===== src/rtl/totient_sequencer.sv =====
// totient_sequencer: walks n = 1..N_MAX, counts k in 1..n with gcd(n,k)==1 by repeated subtraction,
// publishes phi(n) on a registered bus and a hex 7-segment digit. Optional is_prime output under TOTIENT_PRIME_FLAG_EN.
module totient_sequencer #(
    parameter int WIDTH = 4,
    parameter int N_MAX = 15,
    parameter int DWELL = 0
) (
    input  logic             clk_0,
    input  logic             R,
    input  logic             run,
    output logic [WIDTH-1:0] n_out,
    output logic [WIDTH-1:0] phi_out,
    output logic             phi_valid,
    output logic             busy,
    output logic             wrap,
    output logic             A,
    output logic             B,
    output logic             C,
    output logic             D,
    output logic             E,
    output logic             F,
    output logic             G
`ifdef TOTIENT_PRIME_FLAG_EN
    ,
    output logic             is_prime
`endif
);
    localparam int DW = (DWELL > 0) ? $clog2(DWELL + 1) : 1;
    localparam logic [DW-1:0] DWELL_V = DW'(DWELL);
    localparam logic [WIDTH-1:0] ONE = WIDTH'(1);
    localparam logic [WIDTH-1:0] LAST = WIDTH'(N_MAX);

    typedef enum logic [2:0] {IDLE, LOAD, GCD, ACC, SHOW} state_t;

    state_t           state_q, state_d;
    logic [WIDTH-1:0] n_q, n_d, k_q, k_d, cnt_q, cnt_d, a_q, a_d, b_q, b_d;
    logic [WIDTH-1:0] n_out_q, n_out_d, phi_q, phi_d, cnt_inc;
    logic             valid_q, valid_d, wrap_q, wrap_d, seen_q, seen_d;
    logic [DW-1:0]    dwell_q, dwell_d;
    logic [6:0]       seg;
`ifdef TOTIENT_PRIME_FLAG_EN
    logic             prime_q, prime_d;
`endif

    // a_q holds the gcd once the subtraction loop has converged
    assign cnt_inc = cnt_q + WIDTH'(a_q == ONE);

    always_comb begin
        state_d = state_q;
        n_d     = n_q;
        k_d     = k_q;
        cnt_d   = cnt_q;
        a_d     = a_q;
        b_d     = b_q;
        n_out_d = n_out_q;
        phi_d   = phi_q;
        valid_d = 1'b0;
        wrap_d  = 1'b0;
        seen_d  = seen_q;
        dwell_d = dwell_q;
`ifdef TOTIENT_PRIME_FLAG_EN
        prime_d = prime_q;
`endif
        case (state_q)
            IDLE: begin
                if (run) begin
                    state_d = LOAD;
                    k_d     = ONE;
                    cnt_d   = '0;
                end
            end
            LOAD: begin
                a_d     = n_q;
                b_d     = k_q;
                state_d = GCD;
            end
            GCD: begin
                if (a_q == b_q) state_d = ACC;
                else if (a_q > b_q) a_d = a_q - b_q;
                else b_d = b_q - a_q;
            end
            ACC: begin
                cnt_d = cnt_inc;
                if (k_q < n_q) begin
                    k_d     = k_q + ONE;
                    state_d = LOAD;
                end else begin
                    state_d = SHOW;
                    phi_d   = cnt_inc;
                    n_out_d = n_q;
                    valid_d = 1'b1;
                    wrap_d  = (n_q == ONE) && seen_q;
                    seen_d  = 1'b1;
                    dwell_d = '0;
`ifdef TOTIENT_PRIME_FLAG_EN
                    prime_d = (n_q > ONE) && (cnt_inc == n_q - ONE);
`endif
                end
            end
            SHOW: begin
                if (dwell_q == DWELL_V) begin
                    n_d     = (n_q == LAST) ? ONE : n_q + ONE;
                    k_d     = ONE;
                    cnt_d   = '0;
                    state_d = run ? LOAD : IDLE;
                end else begin
                    dwell_d = dwell_q + DW'(1);
                end
            end
            default: state_d = IDLE;
        endcase
    end

    always_ff @(posedge clk_0 or posedge R) begin
        if (R) begin
            state_q <= IDLE;
            n_q     <= ONE;
            k_q     <= '0;
            cnt_q   <= '0;
            a_q     <= '0;
            b_q     <= '0;
            n_out_q <= ONE;
            phi_q   <= ONE;
            valid_q <= 1'b0;
            wrap_q  <= 1'b0;
            seen_q  <= 1'b0;
            dwell_q <= '0;
`ifdef TOTIENT_PRIME_FLAG_EN
            prime_q <= 1'b0;
`endif
        end else begin
            state_q <= state_d;
            n_q     <= n_d;
            k_q     <= k_d;
            cnt_q   <= cnt_d;
            a_q     <= a_d;
            b_q     <= b_d;
            n_out_q <= n_out_d;
            phi_q   <= phi_d;
            valid_q <= valid_d;
            wrap_q  <= wrap_d;
            seen_q  <= seen_d;
            dwell_q <= dwell_d;
`ifdef TOTIENT_PRIME_FLAG_EN
            prime_q <= prime_d;
`endif
        end
    end

    always_comb begin
        case (4'(phi_q))
            4'h0: seg = 7'b1111110;
            4'h1: seg = 7'b0110000;
            4'h2: seg = 7'b1101101;
            4'h3: seg = 7'b1111001;
            4'h4: seg = 7'b0110011;
            4'h5: seg = 7'b1011011;
            4'h6: seg = 7'b1011111;
            4'h7: seg = 7'b1110000;
            4'h8: seg = 7'b1111111;
            4'h9: seg = 7'b1111011;
            4'hA: seg = 7'b1110111;
            4'hB: seg = 7'b0011111;
            4'hC: seg = 7'b1001110;
            4'hD: seg = 7'b0111101;
            4'hE: seg = 7'b1001111;
            default: seg = 7'b1000111;
        endcase
    end

    assign {A, B, C, D, E, F, G} = seg;
    assign n_out     = n_out_q;
    assign phi_out   = phi_q;
    assign phi_valid = valid_q;
    assign wrap      = wrap_q;
    assign busy      = (state_q != IDLE);
`ifdef TOTIENT_PRIME_FLAG_EN
    assign is_prime  = prime_q;
`endif
endmodule


===== config.mk =====
export PLATFORM = asap7
export DESIGN_NAME = totient_sequencer
export DESIGN_NICKNAME = d
export VERILOG_FILES = /design/src/rtl/totient_sequencer.sv
export SDC_FILE = /design/constraint.sdc
export NUM_CORES = 1
export LEC_CHECK = 0
export ABC_CLOCK_PERIOD_IN_PS = 267
export BUFFER_PORTS_ARGS = -buffer_cell BUFx2_ASAP7_75t_R
export CORE_MARGIN = 1
export CORE_UTILIZATION = 36
export CORNER = BC
export CTS_CLUSTER_DIAMETER = 10
export DETAILED_ROUTE_END_ITERATION = 10
export SLEW_MARGIN = 20
export SYNTH_ARGS = -nofsm -noshare
export SYNTH_HDL_FRONTEND = slang
export SYNTH_SLANG_ARGS = --single-unit

===== constraint.sdc =====
# times in ps, capacitances in fF
create_clock -name clk_0 -period 267 [get_ports clk_0]
set_input_delay 66.75 -clock clk_0 [delete_from_list [all_inputs] [get_ports clk_0]]
set_output_delay 66.75 -clock clk_0 [all_outputs]
set_load 3 [all_outputs]

===== asap7_excerpts/config.mk =====
# From asap7/config.mk (excerpt)
# A value set with ?= is a default, which the design's own settings replace.
export DONT_USE_CELLS          = *x1p*_ASAP7* *xp*_ASAP7*
export DONT_USE_CELLS          += SDF* ICG*
export IO_PLACER_H             ?= M4
export IO_PLACER_V             ?= M5
export MIN_ROUTING_LAYER       ?= M2
export MIN_CLK_ROUTING_LAYER   ?= M4
export MAX_ROUTING_LAYER       ?= M7

===== asap7_excerpts/tech.lef =====
# From asap7/lef/asap7_tech_1x_201209.lef (excerpt)
LAYER M2
  TYPE ROUTING ;
  DIRECTION HORIZONTAL ;
  WIDTH 0.018 ;
  PITCH 0.045 0.036 ;
END M2
LAYER M3
  TYPE ROUTING ;
  DIRECTION VERTICAL ;
  PITCH 0.036 ;
  WIDTH 0.018 ;
END M3
LAYER M4
  TYPE ROUTING ;
  DIRECTION HORIZONTAL ;
  PITCH 0.048 ;
  WIDTH 0.024 ;
END M4
LAYER M5
  TYPE ROUTING ;
  DIRECTION VERTICAL ;
  PITCH 0.048 ;
  WIDTH 0.024 ;
END M5
LAYER M6
  TYPE ROUTING ;
  DIRECTION HORIZONTAL ;
  PITCH 0.064 ;
  WIDTH 0.032 ;
END M6
LAYER M7
  TYPE ROUTING ;
  DIRECTION VERTICAL ;
  PITCH 0.064 ;
  WIDTH 0.032 ;
  TYPE ROUTING ;
  DIRECTION VERTICAL ;
END M7
# From asap7/lef/asap7sc7p5t_28_R_1x_220121a.lef (excerpt)
SITE asap7sc7p5t
  CLASS CORE ;
  SIZE 0.054 BY 0.270 ;
END asap7sc7p5t

===== asap7_excerpts/setRC.tcl =====
# From asap7/setRC.tcl (excerpt)
# kohm/um and fF/um, for estimates until the routed wires are extracted.
set_layer_rc -layer M2 -resistance 4.62311E-02 -capacitance 1.84542E-01
set_layer_rc -layer M3 -resistance 3.63251E-02 -capacitance 1.53955E-01
set_layer_rc -layer M4 -resistance 2.03083E-02 -capacitance 1.89434E-01
set_layer_rc -layer M5 -resistance 1.93005E-02 -capacitance 1.71593E-01
set_layer_rc -layer M6 -resistance 1.18619E-02 -capacitance 1.76146E-01
set_layer_rc -layer M7 -resistance 1.25311E-02 -capacitance 1.47030E-01
set_wire_rc -signal -resistance 3.23151E-02 -capacitance 1.73323E-01
set_wire_rc -clock -resistance 5.13971E-02 -capacitance 1.44549E-01

===== asap7_excerpts/cells.lib =====
/* Parts of the Liberty data used for synthesis and timing (excerpt, values as in the source). It
   holds, for a selection of cell families, the type with the most instances after synthesis. It
   also covers part of the worst setup path after layout. Some of that path's arcs have their delay
   table, with only the index points near the path's slews and loads. Of an arc's conditions, only
   those that set its delay on the path are kept. The other tables are samples, cut to their first
   index points. All files have the units and conditions of the first. Other cells, attributes and
   tables are omitted. */
/* asap7/lib/NLDM/asap7sc7p5t_AO_RVT_FF_nldm_211120.lib.gz */
library (asap7sc7p5t_AO_RVT_FF_nldm_211120) {
  delay_model : table_lookup;
  capacitive_load_unit (1,ff);
  leakage_power_unit : "1pW";
  time_unit : "1ps";
  voltage_unit : "1V";
  input_threshold_pct_fall : 50;
  input_threshold_pct_rise : 50;
  nom_temperature : 0;
  nom_voltage : 0.77;
  output_threshold_pct_fall : 50;
  output_threshold_pct_rise : 50;
  slew_lower_threshold_pct_fall : 10;
  slew_lower_threshold_pct_rise : 10;
  slew_upper_threshold_pct_fall : 90;
  slew_upper_threshold_pct_rise : 90;
  operating_conditions (PVT_0P77V_0C) {
    process : 1;
    temperature : 0;
    voltage : 0.77;
  }
  lu_table_template (delay_template_7x7_x1) {
    variable_1 : input_net_transition;
    variable_2 : total_output_net_capacitance;
  }
  cell (AO21x1_ASAP7_75t_R) {
    area : 0.08748;
    leakage_power () {
      value : 82.0151;
    }
    pin (Y) {
      direction : output;
      function : "(A1 * A2) + (B)";
      max_capacitance : 46.08;
      timing () {
        related_pin : "A2";
        timing_sense : positive_unate;
        timing_type : combinational;
        cell_fall (delay_template_7x7_x1) {
          index_1 ("10, 20, 40");
          index_2 ("0.72, 1.44");
          values ( \
            "14.8948, 17.0571", \
            "17.4909, 19.6835", \
            "21.1703, 23.4258" \
          );
        }
      }
    }
    pin (A1) {
      direction : input;
      capacitance : 0.620008;
    }
    pin (A2) {
      direction : input;
      capacitance : 0.634173;
    }
    pin (B) {
      direction : input;
      capacitance : 0.634463;
    }
  }
}
/* asap7/lib/NLDM/asap7sc7p5t_INVBUF_RVT_FF_nldm_220122.lib.gz */
library (asap7sc7p5t_INVBUF_RVT_FF_nldm_211120) {
  lu_table_template (delay_template_7x7_x1) {
    variable_1 : input_net_transition;
    variable_2 : total_output_net_capacitance;
  }
  cell (BUFx2_ASAP7_75t_R) {
    area : 0.0729;
    pin (Y) {
      direction : output;
      function : "A";
      max_capacitance : 92.16;
      timing () {
        related_pin : "A";
        timing_sense : positive_unate;
        timing_type : combinational;
        cell_fall (delay_template_7x7_x1) {
          index_1 ("5, 10");
          index_2 ("2.88, 5.76");
          values ( \
            "15.6055, 19.421", \
            "17.2451, 21.0313" \
          );
        }
      }
    }
    pin (A) {
      direction : input;
      capacitance : 0.577042;
    }
  }
  cell (BUFx3_ASAP7_75t_R) {
    area : 0.08748;
    pin (Y) {
      direction : output;
      function : "A";
      max_capacitance : 92.16;
      timing () {
        related_pin : "A";
        timing_sense : positive_unate;
        timing_type : combinational;
        cell_rise (delay_template_7x7_x1) {
          index_1 ("10, 20, 40");
          index_2 ("2.88, 5.76");
          values ( \
            "14.7776, 17.6644", \
            "17.495, 20.3944", \
            "21.1285, 24.0605" \
          );
        }
      }
    }
    pin (A) {
      direction : input;
      capacitance : 0.693513;
    }
  }
  cell (INVx1_ASAP7_75t_R) {
    area : 0.04374;
    leakage_power () {
      value : 32.6162;
    }
    pin (Y) {
      direction : output;
      function : "!A";
      max_capacitance : 46.08;
    }
    pin (A) {
      direction : input;
      capacitance : 0.683716;
    }
  }
}
/* asap7/lib/NLDM/asap7sc7p5t_OA_RVT_FF_nldm_211120.lib.gz */
library (asap7sc7p5t_OA_RVT_FF_nldm_211120) {
  lu_table_template (delay_template_7x7_x1) {
    variable_1 : input_net_transition;
    variable_2 : total_output_net_capacitance;
  }
  cell (OA211x2_ASAP7_75t_R) {
    area : 0.11664;
    pin (Y) {
      direction : output;
      function : "(A1 * B * C) + (A2 * B * C)";
      max_capacitance : 92.16;
      timing () {
        related_pin : "B";
        timing_sense : positive_unate;
        timing_type : combinational;
        when : "(A1 * A2 * C)";
        cell_fall (delay_template_7x7_x1) {
          index_1 ("5, 10, 20");
          index_2 ("1.44, 2.88, 5.76");
          values ( \
            "25.5709, 28.4498, 33.0229", \
            "27.1545, 30.0301, 34.6137", \
            "30.2822, 33.1619, 37.7473" \
          );
        }
      }
    }
    pin (A1) {
      direction : input;
      capacitance : 0.541166;
    }
    pin (A2) {
      direction : input;
      capacitance : 0.570419;
    }
    pin (B) {
      direction : input;
      capacitance : 0.437017;
    }
    pin (C) {
      direction : input;
      capacitance : 0.447261;
    }
  }
}
/* asap7/lib/NLDM/asap7sc7p5t_SIMPLE_RVT_FF_nldm_211120.lib.gz */
library (asap7sc7p5t_SIMPLE_RVT_FF_nldm_250407) {
  lu_table_template (delay_template_7x7) {
    variable_1 : input_net_transition;
    variable_2 : total_output_net_capacitance;
  }
  cell (NAND2x2_ASAP7_75t_R) {
    area : 0.1458;
    pin (Y) {
      direction : output;
      function : "(!A) + (!B)";
      max_capacitance : 92.16;
      timing () {
        related_pin : "B";
        timing_sense : negative_unate;
        timing_type : combinational;
        cell_fall (delay_template_7x7) {
          index_1 ("10, 20");
          index_2 ("2.88, 5.76");
          values ( \
            "8.18775, 11.2237", \
            "10.1078, 13.9841" \
          );
        }
      }
    }
    pin (A) {
      direction : input;
      capacitance : 2.09909;
    }
    pin (B) {
      direction : input;
      capacitance : 2.22176;
    }
  }
}
/* asap7/lib/NLDM/asap7sc7p5t_SEQ_RVT_FF_nldm_220123.lib */
library (asap7sc7p5t_SEQ_RVT_FF_nldm_220123) {
  lu_table_template (delay_template_7x7) {
    variable_1 : input_net_transition;
    variable_2 : total_output_net_capacitance;
  }
  power_lut_template (passive_power_template_7x1) {
    variable_1 : input_transition_time;
  }
  cell (DFFASRHQNx1_ASAP7_75t_R) {
    area : 0.37908;
    leakage_power () {
      value : 190.671;
    }
    pin (QN) {
      direction : output;
      function : "IQN";
      max_capacitance : 46.08;
      timing () {
        related_pin : "CLK";
        timing_sense : non_unate;
        timing_type : rising_edge;
        cell_rise (delay_template_7x7) {
          index_1 ("20, 40, 80");
          index_2 ("2.88, 5.76");
          values ( \
            "50.5411, 60.2201", \
            "54.4694, 64.1477", \
            "59.6159, 69.2883" \
          );
        }
      }
    }
    pin (CLK) {
      direction : input;
      capacitance : 0.503152;
      internal_power () {
        when : "(!D * !RESETN * !SETN * !QN)";
        rise_power (passive_power_template_7x1) {
          index_1 ("5, 10");
          values ( \
            "0.3345, 0.32966" \
          );
        }
      }
    }
    pin (D) {
      direction : input;
      capacitance : 0.623429;
    }
    pin (RESETN) {
      direction : input;
      capacitance : 0.802909;
    }
    pin (SETN) {
      direction : input;
      capacitance : 1.16446;
    }
    ff (IQN,IQNN) {
      clear : "!SETN";
      clocked_on : "CLK";
      next_state : "!D";
      preset : "!RESETN";
    }
  }
}

== After elaboration in Yosys (flattened, before gate mapping) ==
Memories as Yosys holds them, arrays and structs flattened.
Cells that the tools add are included.

* Flip-flop bits (word level): 35
* Latch bits: 0
* RAM bits: 0
* ROM bits: 112
* Logic and storage cells: 80
* Memories kept: 1

{| class="wikitable"
|+ Memory list
! memory !! depth !! bits a word !! rd ports !! clocked after Yosys merged registers in !! wr ports !! RTL line !! text
|-
| (no name shown) || 16 || 7 || 1 || 0 || 0 || 151 || <nowiki>case (4'(phi_q))</nowiki>
|}

* $add $sub $neg: 6
* Multiply operators: 0
* Divide/modulo/power cells: 0
* Order comparisons: 2
* Equal/unequal tests: 16
* Shifts and indexed selects: 0
* Muxes and demuxes: 27
* Bitwise logic cells: 2
* Reductions and logical operators: 14

{| class="wikitable"
|+ Operator list
! operator !! count
|-
| 4-bit two-way mux || 10
|-
| 4-bit one-hot mux with 3 select lines || 2
|-
| 2-bit != test (second input constant) || 8
|-
| 4-bit one-hot mux with 2 select lines || 2
|-
| 3-bit one-hot mux with 5 select lines || 1
|-
| 3-bit two-way mux || 4
|-
| 3-bit AND reduction || 4
|-
| 4-bit by 1-bit adder with 4-bit output (second input constant) || 2
|-
| 4-bit by 1-bit equality test with 1-bit output (second input constant) || 2
|-
| 4-bit subtractor || 2
|-
| 1-bit two-way mux || 7
|-
| 3-bit by 2-bit equality test with 1-bit output (second input constant) || 2
|-
| 2-bit AND reduction || 3
|-
| 3-bit nonzero test || 2
|-
| 4-bit by 1-bit adder with 4-bit output || 1
|-
| 4-bit equality test || 1
|-
| 4-bit equality test (second input constant) || 1
|-
| 4-bit greater-than comparator || 1
|-
| 4-bit < comparator || 1
|-
| 4-bit AND reduction || 1
|-
| 2-bit nonzero test || 2
|-
| 3-bit by 1-bit equality test with 1-bit output (second input constant) || 1
|-
| 3-bit equality test (second input constant) || 1
|-
| 3-bit logical NOT || 1
|-
| 4 further kinds || 5
|}

== Longest topological paths before layout ==
* Depth in word-level cells: 4
* Mapped depth: 8

== Worst setup path before layout ==
OpenSTA, ideal clock, no wires.

* Kind: register to output
* Start: register phi_q[1] (netlist: phi_out[1])
* End: output D
* Arrival time: 160.6 ps
* Required time: 200.2 ps
* Slack: 39.7 ps
* Cell stages (with the launch flop): 6
* Path buffers: 1
* Path through: DFFASRHQNx1 BUFx2 INVx1 OR3x1 OA211x2 AO21x1

* Word-level cells in the longest chain between the ends: 1

{| class="wikitable"
|+ Ends and longest elaborated chain
! item !! RTL line !! text
|-
| start, declared || 37 || <nowiki>logic [WIDTH-1:0] n_out_q, n_out_d, phi_q, phi_d, cnt_inc;</nowiki>
|-
| start signal, assigned || 139 || <nowiki>phi_q <= phi_d;</nowiki>
|-
| memory 16 x 7 bit || n/a ||
|-
| end, declared || 19 || <nowiki>output logic D,</nowiki>
|}

Every way passes these cells.

== Worst setup path after layout ==
* Start: register phi_q[3] (netlist: phi_out[3])
* End: output A

* Word-level cells in the longest chain between the ends: 1

{| class="wikitable"
|+ Ends and longest elaborated chain
! item !! RTL line !! text
|-
| memory 16 x 7 bit || n/a ||
|-
| end, declared || 16 || <nowiki>output logic A,</nowiki>
|}

Every way passes these cells.

== Use of the excerpt's cells after synthesis ==
{| class="wikitable"
|+ Cells by type
! cell !! count !! area of all instances (um2)
|-
| DFFASRHQNx1 || 34 || 12.889
|-
| INVx1 || 33 || 1.443
|-
| AO21x1 || 22 || 1.925
|-
| BUFx2 || 10 || 0.729
|-
| OA211x2 || 6 || 0.700
|-
| BUFx3 || 2 || 0.175
|-
| NAND2x2 || 1 || 0.146
|-
| types not in the excerpt (33) || 156 || 17.263
|-
| total || 264 || 35.269
|}

== Slew, load and delay along the final worst setup path ==
Extracted parasitics: loads include the wires, and delays are computed at the effective capacitance, not at the whole load.

* Kind: register to output
* Launch clock arrival: 38.6 ps

{| class="wikitable"
|+ Arc by arc
! cell !! pins !! edges !! input wire delay (ps) !! slew at the input (ps) !! output load (fF) !! cell delay (ps)
|-
| DFFASRHQNx1 || CLK->QN || rise->rise || 0.0 || 25.0 || 3.69 || 54.2
|-
| BUFx3 || A->Y || rise->rise || 0.2 || 32.7 || 3.74 || 20.6
|-
| NAND2x2 || B->Y || rise->fall || 0.3 || 11.5 || 2.91 || 8.4
|-
| AO21x1 || A2->Y || fall->fall || 0.4 || 10.9 || 0.54 || 14.6
|-
| OA211x2 || B->Y || fall->fall || 0.0 || 6.4 || 0.74 || 24.6
|-
| AO21x1 || B->Y || fall->fall || 0.1 || 9.4 || 0.64 || 15.7
|-
| BUFx2 || A->Y || fall->fall || 0.0 || 7.2 || 3.17 || 16.6
|}

* Arrival time: 194.4 ps
* Required time: 200.3 ps
* Slack: 5.8 ps

==> load_flow_metrics.sql <==
INSERT INTO impl_metrics (metric_group, metric, value, unit) VALUES
('synth', 'synth-main-ff-cell', 'DFFASRHQNx1_ASAP7_75t_R', ''),
('global_route', 'grt_max_degree', '15', ''),
('power_and_ir_drop', 'leakagePower', '22.6', 'nW'),
('worst_setup_path', 'critical_path.slowest_cell', 'DFFASRHQNx1_ASAP7_75t_R', ''),
('power_and_ir_drop', 'pwr_density_cell', '34700', 'nW/um^2'),
('global_route', 'grt_pass1_wl', '1070', 'um'),
('routing', 'route.antenna.remaining_nets', '0', ''),
('min_path', 'min_to', 'seen_q', ''),
('synth', 'synth_area_per_cell', '0.134', 'um^2'),
('power_and_ir_drop', 'comb_power_share', '67.0', '%'),
('worst_setup_path', 'crit_path_max_incr_delay', '54', 'ps'),
('min_path', 'hold_path.startpoint', 'seen_q', ''),
('cells_and_area', 'finalCoreUtilization', '43.1', '%'),
('power_and_ir_drop', 'power.share.sequential', '25.4', '%'),
('clock_tree', 'htreeDepth', '2', ''),
('synth', 'synth_top_cell_by_area', 'DFFASRHQNx1_ASAP7_75t_R', ''),
('synth', 'top_cells_by_count_synth', 'DFFASRHQNx1_ASAP7_75t_R, INVx1_ASAP7_75t_R, AO21x1_ASAP7_75t_R', ''),
('synth', 'synthMostInstantiatedCell', 'DFFASRHQNx1_ASAP7_75t_R', ''),
('synth', 'synthesis.instances', '264', ''),
('sta', 'fmax', '3830', 'MHz'),
('clock_tree', 'cts_tree', 'built', ''),
('routing', 'drtIter0Drc', '40', ''),
('clock_tree', 'ctsRootBufferMaster', 'BUFx2_ASAP7_75t_R', ''),
('die', 'fp.coreArea', '95.5', 'um^2'),
('die', 'fp.dieW', '11.9', 'um'),
('worst_setup_path', 'rrSetupSlack', '33', 'ps'),
('synth', 'synth.top_cells.by_area', 'DFFASRHQNx1_ASAP7_75t_R, OA21x2_ASAP7_75t_R, AO21x1_ASAP7_75t_R', ''),
('routing', 'detailedRoute.firstPassIterationCount', '4', ''),
('sta', 'layout_min_cycle_time', '261', 'ps'),
('clock_tree', 'cts-root-to-sink-buffers', '2', ''),
('placed_design', 'io_buffer_count', '20', ''),
('sta', 'max-slew-margin-rel', '70.3', '%'),
('sta', 'totalNegativeSetupSlack', '0', 'ps'),
('worst_setup_path', 'worst-r2r-cell-count', '8', ''),
('die', 'row_count', '36', ''),
('die', 'initial_core_util', '36.9', '%'),
('clock_tree', 'cts.sinks', '34', ''),
('routing', 'wirelength', '645', 'um'),
('worst_setup_path', 'reg2reg_to', 'b_q[1]', ''),
('die', 'dieArea', '142', 'um^2'),
('run_status', 'status', 'finished, final reports clean', ''),
('synth', 'post_synth_instance_area', '35.3', 'um^2'),
('worst_setup_path', 'critPathMostFrequentCell', 'AO21x1_ASAP7_75t_R', ''),
('sta', 'finalClockSkew', '3.10', 'ps'),
('power_and_ir_drop', 'total_power', '1.43', 'mW'),
('routing', 'drt_drc_violations_left', '0', ''),
('worst_setup_path', 'r2r_start', 'a_q[0]', ''),
('worst_setup_path', 'crit_path_start', 'phi_out[3]', ''),
('synth', 'synth_top_area_share', '36.5', '%'),
('routing', 'routed_via_density', '6.18', ''),
('cells_and_area', 'drive_above_1_share', '36.4', '%'),
('routing', 'vias', '2467', ''),
('global_route', 'grt_overflow_total', '0', ''),
('sta', 'finalWorstSetupSlack', '5.85', 'ps'),
('power_and_ir_drop', 'power.net_switching', '639', 'uW'),
('min_path', 'timing.hold.worst.class', 'reg2reg', ''),
('global_route', 'grt_pass1_vias', '2277', ''),
('worst_setup_path', 'path_cells', 'BUFx3 > NAND2x2 > AO21x1 > OA211x2 > AO21x1 > BUFx2', ''),
('sta', 'tightest_slew', '95.1', 'ps'),
('synth', 'ys_seq_elements', '34', ''),
('power_and_ir_drop', 'netSwitchingFraction', '44.7', '%'),
('run', 'max_cap_violations', '0', ''),
('synth', 'async_reset_ff_share', '100', '%'),
('sta', 'slew_viol_final', '0', ''),
('power_and_ir_drop', 'internal_power', '792', 'uW'),
('die', 'top_level_pins', '21', ''),
('sta', 'final_min_period_over_clock_period', '97.8', '%'),
('routing', 'routed_wire_length_per_instance', '1.62', 'um'),
('cells_and_area', 'final_net_count', '332', ''),
('worst_setup_path', 'cp-start-kind', 'register', ''),
('worst_setup_path', 'cp_data_required_time', '200', 'ps');
## critical path: cells and delay by family, from the launching register on
kind	cells	cell delay (ps)
AOI/OAI and AO/OA	3	55
buffers and inverters	2	37
DFF	1	54
and+or+nand+nor	1	8
## worst max-delay path by stage
stage / end / slack (ps)
finish: A / 6
global route: A / -1
global placement: D / 38
detailed placement: b_q[1] / 37
floorplan: D / 40
CTS: D / 2
## layout by cell type (no fill, tap or decap), types with 10 or more instances in the layout
cell type,count
AND2x2_ASAP7_75t_R,11
AND3x1_ASAP7_75t_R,11
AO21x1_ASAP7_75t_R,22
BUFx2_ASAP7_75t_R,25
BUFx3_ASAP7_75t_R,18
DFFASRHQNx1_ASAP7_75t_R,34
INVx1_ASAP7_75t_R,31
NAND2x1_ASAP7_75t_R,17
OA21x2_ASAP7_75t_R,21
OAI21x1_ASAP7_75t_R,10
OR3x1_ASAP7_75t_R,13
TIEHIx1_ASAP7_75t_R,34
## cell families (layout without fill, tap and decap cells)
family | count (synthesis) | count (layout) | synth area share [%]
buffers and inverters | 52 | 82 | 8.89
XOR/XNOR | 14 | 14 | 6.45
adder cells (fa/ha/maj) | 4 | 4 | 1.90
flip-flops | 34 | 34 | 36.5
other | 1 | 34 | 0.124
AO/OA/AOI/OAI | 85 | 85 | 26.9
AND/OR/NAND/NOR | 74 | 74 | 19.2
## registers in the layout (all words and copies together) (netlist names)
name	cells
n_out	4
state_q	3
k_q	4
b_q	4
n_q	4
wrap	1
a_q	4
cnt_q	4
phi_valid	1
seen_q	1
phi_out	4
## area by class of cell
| class | instances | area [um^2] | share of cell area [%] |
|---|---|---|---|
| Clock inverter | 1 | 0.0729 | 0.177 |
| Tap cell | 72 | 2.10 | 5.10 |
| Timing Repair Buffer | 38 | 3.03 | 7.36 |
| Sequential cell | 34 | 12.9 | 31.3 |
| Tie cell | 34 | 1.49 | 3.61 |
| Clock buffer | 6 | 0.539 | 1.31 |
| Inverter | 37 | 1.82 | 4.42 |
| Multi-Input combinational cell | 177 | 19.3 | 46.7 |
## power by group through the flow
stage               sequential [mW]  clock (mW)  combinational (mW)
floorplan                     0.344           0               0.857
CTS                           0.368       0.112               0.950
global placement              0.373           0               0.946
detailed placement            0.373           0               0.949
finish                        0.364       0.109               0.959
global route                  0.370       0.117                1.00
## per-layer routing
layer	share of wire, %	wire length (um)	global-route usage (%)
M2	40	261	13.6
M3	49	318	11.9
M4	7.4	48	1.91
M5	2.5	16	1.86
M6	0	0	0
M7	0	0	0
## repair_timing
action                                  in CTS  in global routing
setup buffers                                4                  4
resized for setup                            0                  3
pin swaps                                    0                  1
endpoints found under the setup margin       2                  2
cloned                                       0                  0
## metrics by stage
stage	std cells	hold slack, ps
2_1_floorplan	297	36.4
3_3_place_gp	384	37.8
6_report	399	38.2
4_1_cts	395	38.7
5_1_grt	399	39.9
3_5_place_dp	384	38.1
No activity file was read; power rests on OpenSTA's default activity.
